`config.mk`:
```
export PLATFORM = asap7
export DESIGN_NAME = uart_komut_surucu
export DESIGN_NICKNAME = d
export VERILOG_FILES = /design/src/rtl/uart_komut_surucu.sv
export SDC_FILE = /design/constraint.sdc
export NUM_CORES = 1
export LEC_CHECK = 0
export BUFFER_PORTS_ARGS = -buffer_cell BUFx2_ASAP7_75t_R
export CAP_MARGIN = 20
export CORE_MARGIN = 1
export CORE_UTILIZATION = 59
export CORNER = TC
export CTS_CLUSTER_DIAMETER = 10
export DETAILED_ROUTE_END_ITERATION = 8
export PLACE_DENSITY = 0.92
export SETUP_SLACK_MARGIN = 15.0
export SLEW_MARGIN = 20
export SYNTH_ARGS = -nofsm -noshare
export SYNTH_HDL_FRONTEND = slang
export SYNTH_SLANG_ARGS = --single-unit
```
`constraint.sdc`:
```
# times in ps, capacitances in fF
create_clock -name clk_g -period 410 [get_ports clk_g]
set_input_delay 20.5 -clock clk_g [delete_from_list [all_inputs] [get_ports clk_g]]
set_output_delay 20.5 -clock clk_g [all_outputs]
set_load 1 [all_outputs]
```
`src/rtl/uart_komut_surucu.sv`:
```
// Core-side UART driver: TX FIFO issuing one send command per byte, RX FIFO capturing
// received-byte pulses. Define UART_SURUCU_HATA_SAYAC_EN to add the dropped-byte counter hata_sayisi.
module uart_komut_surucu #(
  parameter int TX_DERINLIK = 8,
  parameter int RX_DERINLIK = 8,
  parameter int SAYI_W      = 4
) (
  input  logic              clk_g,
  input  logic              rst_g,
  input  logic [7:0]        gon_veri,
  input  logic              gon_gecerli,
  output logic              gon_hazir,
  output logic [7:0]        al_veri,
  output logic              al_gecerli,
  input  logic              al_hazir,
  output logic [31:0]       komut,
  output logic              komut_gecerli,
  input  logic              komut_hazir,
  input  logic [31:0]       veri,
  input  logic              veri_gecerli,
  output logic              veri_hazir,
  output logic [SAYI_W-1:0] tx_sayi,
  output logic [SAYI_W-1:0] rx_sayi,
  output logic              tasma,
  input  logic              tasma_temizle
`ifdef UART_SURUCU_HATA_SAYAC_EN
  ,
  output logic [7:0]        hata_sayisi
`endif
);
  localparam int TX_AW = $clog2(TX_DERINLIK);
  localparam int RX_AW = $clog2(RX_DERINLIK);

  logic [7:0]        r_tx_mem [TX_DERINLIK];
  logic [TX_AW-1:0]  r_tx_yaz, r_tx_oku;
  logic [SAYI_W-1:0] r_tx_sayi;
  logic [7:0]        r_rx_mem [RX_DERINLIK];
  logic [RX_AW-1:0]  r_rx_yaz, r_rx_oku;
  logic [SAYI_W-1:0] r_rx_sayi;
  logic              r_tasma;

  logic w_tx_dolu, w_tx_it, w_tx_cek;
  logic w_rx_dolu, w_rx_yaz, w_rx_cek, w_rx_dus;
  logic w_unused_veri;

  // Upper bytes of the peripheral data word carry nothing for this driver.
  assign w_unused_veri = ^veri[31:8];

  // ---------------- TX ----------------
  assign w_tx_dolu     = (r_tx_sayi == SAYI_W'(TX_DERINLIK));
  assign gon_hazir     = !w_tx_dolu;
  assign komut_gecerli = (r_tx_sayi != '0);
  assign w_tx_it       = gon_gecerli && gon_hazir;
  assign w_tx_cek      = komut_gecerli && komut_hazir;
  assign komut         = komut_gecerli ? {r_tx_mem[r_tx_oku], 21'b0, 3'b000} : 32'h0;
  assign tx_sayi       = r_tx_sayi;

  always_ff @(posedge clk_g) begin
    if (w_tx_it) r_tx_mem[r_tx_yaz] <= gon_veri;
  end

  always_ff @(posedge clk_g or negedge rst_g) begin
    if (!rst_g) begin
      r_tx_yaz  <= '0;
      r_tx_oku  <= '0;
      r_tx_sayi <= '0;
    end else begin
      if (w_tx_it)  r_tx_yaz <= r_tx_yaz + 1'b1;
      if (w_tx_cek) r_tx_oku <= r_tx_oku + 1'b1;
      case ({w_tx_it, w_tx_cek})
        2'b10:   r_tx_sayi <= r_tx_sayi + 1'b1;
        2'b01:   r_tx_sayi <= r_tx_sayi - 1'b1;
        default: r_tx_sayi <= r_tx_sayi;
      endcase
    end
  end

  // ---------------- RX ----------------
  // A full FIFO still takes a byte when the core pops in the same cycle.
  assign w_rx_dolu  = (r_rx_sayi == SAYI_W'(RX_DERINLIK));
  assign veri_hazir = !w_rx_dolu;
  assign al_gecerli = (r_rx_sayi != '0);
  assign w_rx_cek   = al_gecerli && al_hazir;
  assign w_rx_yaz   = veri_gecerli && (!w_rx_dolu || w_rx_cek);
  assign w_rx_dus   = veri_gecerli && w_rx_dolu && !w_rx_cek;
  assign al_veri    = al_gecerli ? r_rx_mem[r_rx_oku] : 8'h00;
  assign rx_sayi    = r_rx_sayi;
  assign tasma      = r_tasma;

  always_ff @(posedge clk_g) begin
    if (w_rx_yaz) r_rx_mem[r_rx_yaz] <= veri[7:0];
  end

  always_ff @(posedge clk_g or negedge rst_g) begin
    if (!rst_g) begin
      r_rx_yaz  <= '0;
      r_rx_oku  <= '0;
      r_rx_sayi <= '0;
      r_tasma   <= 1'b0;
    end else begin
      if (w_rx_yaz) r_rx_yaz <= r_rx_yaz + 1'b1;
      if (w_rx_cek) r_rx_oku <= r_rx_oku + 1'b1;
      case ({w_rx_yaz, w_rx_cek})
        2'b10:   r_rx_sayi <= r_rx_sayi + 1'b1;
        2'b01:   r_rx_sayi <= r_rx_sayi - 1'b1;
        default: r_rx_sayi <= r_rx_sayi;
      endcase
      if (w_rx_dus)           r_tasma <= 1'b1;
      else if (tasma_temizle) r_tasma <= 1'b0;
    end
  end

`ifdef UART_SURUCU_HATA_SAYAC_EN
  logic [7:0] r_hata;
  assign hata_sayisi = r_hata;

  // A drop in the clearing cycle still counts; the counter holds at 8'hFF.
  always_ff @(posedge clk_g or negedge rst_g) begin
    if (!rst_g)             r_hata <= 8'h00;
    else if (w_rx_dus)      r_hata <= (r_hata == 8'hFF) ? 8'hFF : r_hata + 8'h01;
    else if (tasma_temizle) r_hata <= 8'h00;
  end
`endif

endmodule
```
# Yosys cells after proc, flatten, opt, wreduce, memory -nomap -nowiden
# Memories as Yosys holds them, arrays and structs flattened.
# Cells that the tools add are included.
dict set report totals {
  wordCells 48
  output_inout_bits 53
  memories 2
  ff_bits 21
  ramBits 128
  input_bits 47
}
# name depth word_bits rd rd_clocked_by_memory_dff write_ports line_no
set memory_table {}
lappend memory_table {r_rx_mem 8 8 1 0 1 37} ;# logic [7:0] r_rx_mem [RX_DERINLIK];
lappend memory_table {r_tx_mem 8 8 1 0 1 34} ;# logic [7:0] r_tx_mem [TX_DERINLIK];
dict set report op_classes {
  addsub 8
  n_reduce_logical 15
  n_mux 10
  n_eq_ne 6
}
# operator n
set op_table {}
lappend op_table {{$mux 32} 1}
lappend op_table {{$pmux 4 s2} 2}
lappend op_table {{$add 3x1->3 const B} 4}
lappend op_table {{$add 4x1->4 const B} 2}
lappend op_table {{$eq 4x4->1 const B} 2}
lappend op_table {{$mux 8} 1}
lappend op_table {{$reduce_bool 4->1} 2}
lappend op_table {{$sub 4x1->4 const B} 2}
lappend op_table {{$logic_and 1x1->1} 6}
lappend op_table {{$mux 1} 6}
lappend op_table {{$reduce_bool 2->1} 3}
lappend op_table {{$eq 2x1->1 const B} 2}
lappend op_table {{$eq 2x2->1 const B} 2}
lappend op_table {{$logic_not 1->1} 3}
lappend op_table {{$logic_or 1x1->1} 1}

# Longest topological paths before layout
# Gate-level depths: netlist of run 1.
dict set report logic_depth {
  depth_word 6
  ltp_mapped 9
  mapped_depth_nobuf 8
}

# Least setup slack after synthesis of run 1
# OpenSTA, ideal clock, no wires.
dict set report synth_path {
  path_kind {register -> register}
  from {reg r_rx_sayi[1] (netlist: rx_sayi[1])}
  to {reg r_rx_sayi[2] (netlist: rx_sayi[2])}
  slack_ps 89.1
  t_arrival_ps 302.1
  n_path_buf 0
  setup_time_ps 18.8
  period_less_slack_ps 320.9
  path_stages_with_launch 9
  required_ps 391.2
  path_cell_list {DFFASRHQNx1 -> AND4x1 -> OR3x1 -> INVx1 -> FAx1 -> NOR2x1 -> AO21x1 -> AO221x1 -> XNOR2x2}
}
dict set report synth_between {
  elab_chain_len 6
  elab_cells_between_ends 12
  classes_between {add/sub: 2; eq/ne: 3; mux: 1; reduce/logical: 6}
}
# element line_no
set synth_rtl {}
lappend synth_rtl {{from (decl)} 39} ;# logic [SAYI_W-1:0] r_rx_sayi;
lappend synth_rtl {{from (signal assigned)} 104} ;# 2'b10: r_rx_sayi <= r_rx_sayi + 1'b1;
lappend synth_rtl {{from (signal assigned)} 105} ;# 2'b01: r_rx_sayi <= r_rx_sayi - 1'b1;
lappend synth_rtl {{from (signal assigned)} 106} ;# default: r_rx_sayi <= r_rx_sayi;
lappend synth_rtl {{$eq 4x4->1 / $reduce_bool 4->1 (equally long branches)} {80, 82}}
lappend synth_rtl {{$logic_not 1->1 / $logic_and 1x1->1 (equally long branches)} {84, 83}}
lappend synth_rtl {{$logic_or 1x1->1} 84} ;# assign w_rx_yaz = veri_gecerli && (!w_rx_dolu || w_rx_cek);
lappend synth_rtl {{$logic_and 1x1->1} 84}
lappend synth_rtl {{$eq 2x1->1 / $eq 2x2->1 (equally long branches)} 103} ;# case ({w_rx_yaz, w_rx_cek})
lappend synth_rtl {{$pmux 4 s2 / $reduce_bool 2->1 (equally long branches)} -}
# Several ways; a longest one is shown, not always the timed one.
# A chain may end at the register's enable or synchronous reset.

# Worst setup path after layout of run 1
dict set report layout_path {
  from {reg r_rx_oku[1]}
  to {out al_veri[0]}
}
dict set report layout_between {
  elab_chain_len 2
}
# element line_no
set layout_rtl {}
lappend layout_rtl {{from (decl)} 38} ;# logic [RX_AW-1:0] r_rx_yaz, r_rx_oku;
lappend layout_rtl {{from (signal assigned)} 102} ;# if (w_rx_cek) r_rx_oku <= r_rx_oku + 1'b1;
lappend layout_rtl {{$mem_v2 8x8} -}
lappend layout_rtl {{$mux 8} 86} ;# assign al_veri = al_gecerli ? r_rx_mem[r_rx_oku] : 8'h00;
lappend layout_rtl {{to (decl)} 13} ;# output logic [7:0] al_veri,
# No other way between the ends.

==> results of run 1 <==
-- timing repair --
action	CTS	global route
hold buffers	48	4
endpoints found under the hold margin	157	6
setup buffers	0	0
-- worst max-delay path: cells and delay by family, from the launching register on --
family | cells | cell delay, ps
buffers and inverters | 2 | 60
flip-flops | 1 | 60
AO/OA/AOI/OAI | 1 | 61
AND/OR/NAND/NOR | 2 | 65
-- power by group through the flow --
stage	Sequential, W	Clock (W)	Combinational, W
3_3_place_gp	0.00103	0	0.00108
5_1_grt	0.00103	0.000470	0.00117
3_5_place_dp	0.00103	0	0.00109
6_report	0.00102	0.000455	0.00111
4_1_cts	0.00102	0.000457	0.00111
2_1_floorplan	0.000998	0	0.00101
-- flip-flops by register name, indices dropped and copies added (netlist names) --
| register | cells |
|---|---|
| rx_sayi | 4 |
| r_rx_mem | 64 |
| r_tx_mem | 64 |
| tasma | 1 |
| r_tx_yaz | 3 |
| r_rx_oku | 3 |
| r_rx_yaz | 3 |
| tx_sayi | 4 |
| r_tx_oku | 3 |
-- path summary, 6_finish.rpt --
| kind | slack [ps] | end | depth (start not counted) | startpoint |
|---|---|---|---|---|
| hold / removal | 3 | r_tx_mem[3][1] | 4 | gon_veri[1] |
| hold reg to reg | 66 | r_rx_mem[3][3] | 2 | r_rx_mem[3][3] |
| min in group asynchronous | 7 | tx_sayi[2] | 5 | rst_g |
| setup reg to reg | 64 | rx_sayi[2] | 8 | rx_sayi[1] |
| max in group asynchronous | 369 | r_rx_oku[0] | 5 | rst_g |
| setup / recovery | 26 | al_veri[0] | 5 | r_rx_oku[1] |
-- routing by layer --
metal	global-route usage [%]	share of wire, %	vias to the layer above
M5	2.480	2.4	0
M6	0	0	0
M3	18.81	49	372
M2	22.02	39	3890
M7	0	0	-
M4	2.938	9.9	54
M1	-	-	2841
-- cell usage in the layout, fill, tap and decap left out, drive strengths merged --
cell       netlist  routed
AO21            92      92
AO221            1       1
NOR2            91      91
DFFASRHQN       21      21
NAND2          113     113
AND3            13      13
XOR2             1       1
NAND3            2       2
OR4             22      22
INV             89      92
OAI21            6       6
TIELO            1      24
OR2              2       2
OA211           66      66
XNOR2           12      12
OR5              1       1
AOI21            3       3
DFFHQN         128     128
AND2            26      26
OR3              6       6
AND4            10      10
FA               2       2
TIEHI            1      21
OAI22            1       1
BUF             78     136
OA21            44      44
-- area by class of cell --
type / instances / area, um2
timing repair buffer: 108 / 8.063
multi-input combinational: 514 / 50.01
clock inverter: 3 / 0.2187
tie: 45 / 1.968
inverter: 89 / 3.937
tap: 98 / 2.858
clock buffer: 28 / 5.745
sequential: 149 / 45.29
fill: 842 / 59.81
-- per-stage QoR --
stage | hold slack [ps] | cell area [um2] | total power [W] | utilization, %
final | 2.938 | 118.1 | 0.002587 | 66.38
after global routing | 0.3804 | 118.1 | 0.002670 | 66.38
after CTS | 1.324 | 117.8 | 0.002587 | 66.22
after detailed placement | 32.28 | 108.3 | 0.002125 | 60.90
after global placement | 31.99 | 108.3 | 0.002107 | 60.90
after floorplan | -0.6627 | 109.5 | 0.002010 | -
-- cell families (layout without fill, tap and decap cells) --
| kind of cell | Yosys count | after routing | share of synthesized area, % |
|---|---|---|---|
| other cells | 2 | 45 | 0.08126 |
| fa+ha+maj | 2 | 2 | 0.3792 |
| xor+xnor | 13 | 13 | 1.937 |
| compound gates | 213 | 213 | 20.17 |
| simple gates | 286 | 286 | 23.97 |
| flops | 149 | 149 | 42.06 |
| buf+inv | 167 | 228 | 11.40 |
==> summary.txt, run 1 <==
Detailed routing
  – Post-DRT Antenna Nets: 0
  – Sum of M4 wire segment lengths after detailed routing: roughly 180 um
  – Wire per inst: 1.782 um
  – Drt total wl: 1843 um
  – First DRT Iteration DRCs: 187
  – Average vias per placed instance: 6.922
  – Vias after detailed routing: 7157
  – Routed wl M3: ~900 um
  – Drt pass-1 iters: 4
  – Routed length on M2: 711 um
  – Count of unresolved DRC violations after routing: 0

Floorplan
  – I/O pin cnt: 100
  – Floorplan Core Area: 177.9 um2
  – Rows: 49
  – Width of the die: 15.51 um
  – Die Footprint: 240.5 um2
  – Vertical die dimension: 15.51 um
  – Starting utilization of the core area: 60.52%

Clocking
  – CTS H-tree depth: 4
  – Maximum number of buffers from clock root to sink: 2
  – Num Clock Sinks: about 150
  – CTS tree: done
  – Number of buffers added by the clock tree synthesis step: 17
  – Clock transition at path regs: between 10 and 15 ps
  – Later-pin clock latency in the skew report: 83 ps
  – Quantity of gates resized following cts: 0
  – Root buffer selected by CTS: BUFx4

Placement
  – Routability-driven placement congestion ratio: 0.5362
  – Total placed cells including tap cells: 951
  – Estimated wirelength of the detail-placed design: around 1200 um
  – IO Port Bufs: 51
  – Worst-case setup slack after placement: approximately 73 ps

Power and ir drop
  – Fraction of power spent switching nets: 32.76%
  – Clk pwr share: 17.6%
  – Switching power of the nets: 0.0008474 W
  – Design internal power: 0.001739 W
  – Worst IR Drop VDD: 0.005260 V
  – Leak: around 90 nW
  – Power share of the sequential group: 39.4%
  – Comb power frac: 43.0%
  – Cell Pwr Density: 21910 mW/mm2

Critical path
  – Delay of the slowest critical-path stage: around 61 ps
  – Arrival time reported for the critical path endpoint: 363 ps
  – Cell-by-cell trace of the critical path: BUFx6f > OA211x2 > OR4x1 > AND2x2 > BUFx2
  – Critical path startpoint category: register
  – Startpoint-to-endpoint class of the critical path: reg -> out
  – Endpoint type of the worst setup path: primary output
  – Cell with the largest stage delay on the worst path: OA211x2
  – Critical path required time: ~390 ps
  – Crit Path Max Fanout: 66

Synth
  – Post-synthesis register bit count: 149
  – Post-synth top flop: DFFHQNx1
  – Portion of the post-synthesis area used by sequential elements: 42.06%
  – Post-Syn Area: between 100 and 150 um2
  – Unique masters post-synth: 34
  – Largest area contributor in the synthesized netlist: DFFHQNx1
  – Cells after Synth: 832
  – Area share of the largest cell type after synthesis: 34.67%
  – Synth warn: 1
  – Mean Syn Cell Area: roughly 0.13 um2
  – Most numerous cell types in the synthesized netlist: DFFHQNx1, NAND2x1, NOR2x1
  – Largest cells by area after synthesis: DFFHQNx1, NAND2x1, NOR2x1
  – Cell with the most instances after synthesis: DFFHQNx1
  – Share of flip-flops with an asynchronous set or reset after synthesis: 14.09%

Outcome
  – Status: finished clean

Layout
  – Count of nets after finishing: 973
  – Inserted Diodes: 0
  – Area delta synth->final: 9.682%
  – Layout Cells excl Fill: 1034
  – Fraction of final layout cells with drive strength greater than 1: 32.26%

Global route
  – Global-route total usage across every layer: 9.482%
  – Maximum number of pins on one net before global-route repair: 67
  – Remaining Overflow, GRT: 0
  – Global-route wire length before repair: 3031 um
  – Via count of the first global-routing pass: around 6.7k

Job
  – Max Cap Viol: 0

STA
  – Unrepaired setup endpoints after global routing: no
  – Achievable clock frequency: ~2600 MHz
  – Final Critical Period: 383.7 ps
  – Final hold violation count: 0
  – Setup TNS: 0 ps
  – Clk_skew: 5.472 ps
  – Final WS setup: 26.28 ps
  – Final slew viol count: 0
  – Worst Max-Slew Pin Slew: 160.6 ps
  – Final number of setup-violating endpoints: 0
  – Worst slew margin relative to its limit: 49.81%
  – Period utilization: between 90 and 100%

Min path
  – Hold WC Path Type: in -> reg
No activity file was read; power rests on OpenSTA's default activity.
==> inputs of run 2 (changes only) <==
Settings changed: CORE_MARGIN 1 to 1.5, CTS_CLUSTER_SIZE set to 14.
==> run 2 against run 1 <==
Net effect:
- total power shrank 0.74%
- first-iteration DRC count shrank 7.5%
- clock-buffer cell count is the same
==> summary.txt, run 2 (same netlist as run 1, synthesis figures left out) <==
STA
  – Setup TNS: 0 ps
  – Worst Max-Slew Pin Slew: between 150 and 200 ps
  – Worst slew margin relative to its limit: 47.96%
  – Final hold violation count: 0
  – Final WS setup: about 35 ps
  – Final slew viol count: 0
  – Achievable clock frequency: 2669 MHz
  – Final Critical Period: 374.6 ps
  – Period utilization: 91.37%
  – Clk_skew: 6.196 ps
  – Final number of setup-violating endpoints: 0
  – Unrepaired setup endpoints after global routing: no

Placement
  – Estimated wirelength of the detail-placed design: 1204 um
  – Worst-case setup slack after placement: 66.43 ps
  – Area after detailed placement: 108.4 um2
  – Total placed cells including tap cells: ~950
  – Routability-driven placement congestion ratio: 0.5233
  – IO Port Bufs: 51

Power and ir drop
  – Power share of the sequential group: 39.8%
  – Design internal power: 0.001717 W
  – Clk pwr share: roughly 17%
  – Worst IR Drop VDD: 0.005225 V
  – Comb power frac: between 40% and 50%
  – Tot Pwr: 0.002568 W
  – Switching power of the nets: approximately 0.00085 W
  – Cell Pwr Density: ~22000 mW/mm2
  – Leak: 91.91 nW
  – Fraction of power spent switching nets: 33.13%

Layout
  – Most frequent cells in the layout: DFFHQNx1, NAND2x1, BUFx2
  – Top flop regs: r_rx_mem: 64 flops, r_tx_mem: 64 flops
  – Area delta synth->final: 9.493%
  – Fraction of final layout cells with drive strength greater than 1: between 30% and 40%
  – Commonest non-fill, non-tap cell in the layout: DFFHQNx1
  – Layout Cells excl Fill: just over 1k
  – Count of nets after finishing: 974
  – Final Cell Area: 117.9 um2
  – Inserted Diodes: 0

Floorplan
  – Starting utilization of the core area: 60.52%
  – Rows: 49
  – I/O pin cnt: 100
  – Vertical die dimension: 16.51 um
  – Width of the die: 16.51 um
  – Die Footprint: 272.5 um2
  – Floorplan Core Area: 177.9 um2

Detailed routing
  – Average vias per placed instance: 6.949
  – Wire per inst: 1.832 um
  – Count of unresolved DRC violations after routing: 0
  – Post-DRT Antenna Nets: 0
  – First DRT Iteration DRCs: 173
  – Drt pass-1 iters: 4
  – Vias after detailed routing: between 7k and 8k
  – Drt total wl: 1898 um

Global route
  – Via count of the first global-routing pass: 6515
  – Global-route total usage across every layer: under 10%
  – Global-route wire length before repair: 3046 um
  – Maximum number of pins on one net before global-route repair: 67
  – Remaining Overflow, GRT: 0

Critical path
  – Crit Path Max Fanout: 66
  – Worst reg-to-reg path cell count: 8
  – Delay of the slowest critical-path stage: 59 ps
  – Arrival time reported for the critical path endpoint: 354 ps
  – Startpoint-to-endpoint class of the critical path: reg -> out
  – Cell-by-cell trace of the critical path: BUFx6f > NAND2x1 > OA211x2 > OR4x1 > AND2x2 > BUFx2
  – Endpoint type of the worst setup path: primary output
  – Critical path startpoint category: register
  – Critical path required time: about 390 ps
  – Cell with the largest stage delay on the worst path: DFFASRHQNx1

Clocking
  – Num Clock Sinks: between 100 and 150
  – Post-CTS setup buffers: 0
  – Maximum number of buffers from clock root to sink: 2
  – CTS tree: done
  – Number of buffers added by the clock tree synthesis step: 17
  – Root buffer selected by CTS: BUFx4
  – Clock transition at path regs: around 15 ps
  – Later-pin clock latency in the skew report: 85 ps
  – CTS H-tree depth: 4

Min path
  – Hold Path Stages: 4
  – Hold WC Path Type: in -> reg

Outcome
  – Status: finished clean

Job
  – Max Cap Viol: 0
[run 2: changes by cell type in the layout (fill, tap and decap cells not counted), sizes merged]
cell  delta
BUF      +1
INV      +1
[run 2: repair_timing]
action,4_1_cts,5_1_grt
endpoints found under the hold margin,157,9
gates resized for setup,0,0
hold buffers,48,4
[run 2: area by class of cell]
| type | count | area [um2] |
|---|---|---|
| clock buffers | 28 | 5.380 |
| clock inverters | 4 | 0.2916 |
| fillers | 844 | 60.01 |
| inverters | 89 | 3.937 |
| multi-input cells | 514 | 50.01 |
| flip-flops and latches | 149 | 45.29 |
| well taps | 98 | 2.858 |
| tie cells | 45 | 1.968 |
| repair buffers | 109 | 8.150 |
[run 2: final timing paths]
| check | start | endpoint | slack, ps |
|---|---|---|---|
| worst max-delay path | r_rx_oku[1] | al_veri[4] | 35 |
| min in group asynchronous | rst_g | r_tx_yaz[0] | 8 |
| worst max register to register | rx_sayi[0] | rx_sayi[2] | 60 |
| max in group asynchronous | rst_g | r_tx_oku[2] | 369 |
| worst min register to register | r_rx_mem[3][7] | r_rx_mem[3][7] | 66 |
| worst min-delay path | gon_veri[3] | r_tx_mem[0][3] | 3 |
[run 2: power by group through the flow]
stage	registers [W]	logic [W]	clock network, W
floorplan	0.000998	0.00101	0
global placement	0.00103	0.00108	0
detailed placement	0.00103	0.00109	0
CTS	0.00102	0.00111	0.000434
global route	0.00104	0.00117	0.000447
finish	0.00102	0.00111	0.000434
[run 2: critical path, delay by kind of cell (launching register included)]
kind | cells | cell delay, ps
flip-flops | 1 | 59
AND/OR/NAND/NOR | 3 | 79
AO/OA/AOI/OAI | 1 | 41
buffers and inverters | 2 | 63
[run 2: layer usage]
layer	track usage (%)	wire length (um)
M7	0	0
M3	16.66	888
M5	2.658	58
M6	0	0
M2	20.48	745
M4	2.525	205
[run 2: through the flow]
step | hold slack, ps | util [%]
after CTS | 0.8553 | 66.10
after detailed placement | 31.98 | 60.95
after global routing | 0.2867 | 66.27
after global placement | 31.99 | 60.95
after floorplan | -0.6627 | -
final | 3.074 | 66.27
==> inputs of run 3 (changes only) <==
Settings changed: PLACE_DENSITY 0.92 to 0.79, RECOVER_POWER set to 25, SKIP_CTS_REPAIR_TIMING set to 1.
==> run 3 against run 2 <==
Net effect:
- sequential power about the same
- critical path depth unchanged
- global-route usage about the same
- flip-flop and latch count unchanged
- clock-buffer cell count shrank 4
- final cell count decreased by 0.68%
- total power shrank 0.20%
- first-iteration DRC count is 19% lower
- final area is 0.58% lower
==> summary.txt, run 3 (same netlist as run 1, synthesis figures left out) <==
Clocking
  – Maximum number of buffers from clock root to sink: 2
  – CTS H-tree depth: 4
  – CTS tree: done
  – Clock transition at path regs: 15 ps
  – Root buffer selected by CTS: BUFx4
  – Later-pin clock latency in the skew report: 84 ps
  – Number of buffers added by the clock tree synthesis step: 17
  – Num Clock Sinks: 149

STA
  – Final number of setup-violating endpoints: 0
  – Worst Max-Slew Pin Slew: 162.9 ps
  – Final hold violation count: 0
  – Final Critical Period: about 380 ps
  – Achievable clock frequency: 2613 MHz
  – Setup TNS: 0 ps
  – Final slew viol count: 0
  – Clk_skew: 5.696 ps
  – Worst slew margin relative to its limit: about half
  – Period utilization: between 90 and 100%
  – Unrepaired setup endpoints after global routing: no

Layout
  – Area delta synth->final: 8.857%
  – Fraction of final layout cells with drive strength greater than 1: 31.69%
  – Inserted Diodes: 0
  – Count of nets after finishing: 967
  – Top flop regs: r_rx_mem: 64 flops, r_tx_mem: 64 flops
  – Most frequent cells in the layout: DFFHQNx1, NAND2x1, BUFx2
  – Commonest non-fill, non-tap cell in the layout: DFFHQNx1
  – Final Cell Area: 117.2 um2
  – Util after Layout: 65.88%

Detailed routing
  – Post-DRT Antenna Nets: 0
  – Sum of M4 wire segment lengths after detailed routing: 223 um
  – First DRT Iteration DRCs: 140
  – Drt pass-1 iters: 4
  – Vias after detailed routing: 7148
  – Routed wl M3: 895 um
  – Average vias per placed instance: 6.947
  – Wire per inst: 1.869 um
  – Routed length on M2: 757 um
  – Count of unresolved DRC violations after routing: 0
  – Drt total wl: 1923 um

Power and ir drop
  – Cell Pwr Density: 21870 mW/mm2
  – Leak: 90.92 nW
  – Worst IR Drop VDD: between 0.005 and 0.006 V
  – Tot Pwr: 0.002562 W

Critical path
  – Crit Path Max Fanout: 66
  – Arrival time reported for the critical path endpoint: ~360 ps
  – Endpoint type of the worst setup path: primary output
  – Critical path startpoint category: register
  – Startpoint-to-endpoint class of the critical path: reg -> out
  – Critical path required time: about 400 ps

Floorplan
  – Width of the die: 16.51 um
  – I/O pin cnt: 100
  – Vertical die dimension: 16.51 um
  – Starting utilization of the core area: between 60% and 70%
  – Floorplan Core Area: between 150 and 200 um2
  – Die Footprint: around 270 um2
  – Rows: 49

Global route
  – Remaining Overflow, GRT: 0
  – Via count of the first global-routing pass: 6472
  – Global-route total usage across every layer: between 8 and 9%
  – Maximum number of pins on one net before global-route repair: 67
  – Global-route wire length before repair: slightly above 3000 um

Outcome
  – Status: finished clean

Placement
  – Estimated wirelength of the detail-placed design: 1297 um
  – Area after detailed placement: about 110 um2
  – Routability-driven placement congestion ratio: 0.5372
  – IO Port Bufs: 51

Job
  – Max Cap Viol: 0

Min path
  – Hold WC Path Type: in -> reg
## run 3: cell types whose count changed in the layout (fill, tap and decap cells not counted), sizes merged
cell,previous run,this run
INV,93,97
BUF,137,126
## run 3: final timing paths
check / endpoint / slack, ps / start / depth (start not counted)
setup / recovery: komut[24] / 27 / r_tx_oku[1] / 6
hold / removal: r_rx_mem[5][7] / 3 / veri[7] / 4
setup reg to reg: rx_sayi[2] / 58 / rx_sayi[0] / 8
hold reg to reg: r_tx_mem[7][3] / 66 / r_tx_mem[7][3] / 2
max in group asynchronous: rx_sayi[1] / 367 / rst_g / 5
min in group asynchronous: tx_sayi[2] / 7 / rst_g / 5
## run 3: cell type report
cell class,count,area [um2]
clock inverter,8,0.6853
timing repair buffer,102,7.596
sequential,149,45.29
clock buffer,24,4.884
multi-input combinational,514,49.98
tie,45,1.968
inverter,89,3.937
tap,98,2.858
fill,902,60.70
## run 3: per-layer routing
metal	GRT usage (%)	vias to the layer above	part of all wire [%]
M5	1.797	0	2.4
M1	-	2831	-
M4	3.459	60	12
M7	0	-	0
M6	0	0	0
M2	20.24	3828	39
M3	16.70	429	47
## run 3: critical path, cell delays in order, from the launching register on
cell and delay [ps]:
DFFASRHQNx1 58, BUFx6f 39, NAND2x1 16, OA211x2 42, OR4x1 44, AND2x2 23
BUFx2 19
## run 3: stage by stage
stage	setup slack, ps	std cells	hold WS (ps)
finish	27.29	1029	2.545
global placement	72.64	950	32.18
detailed placement	63.13	950	32.60
global route	21.80	1029	1.152
floorplan	89.08	875	-0.6627
CTS	39.44	982	-56.72
## run 3: power breakdown
part	leakage, nW	switching, W	internal [W]
combinational	49.9	0.000495	0.000622
sequential	33.0	0.000198	0.000823
clock	8.07	0.000170	0.000255
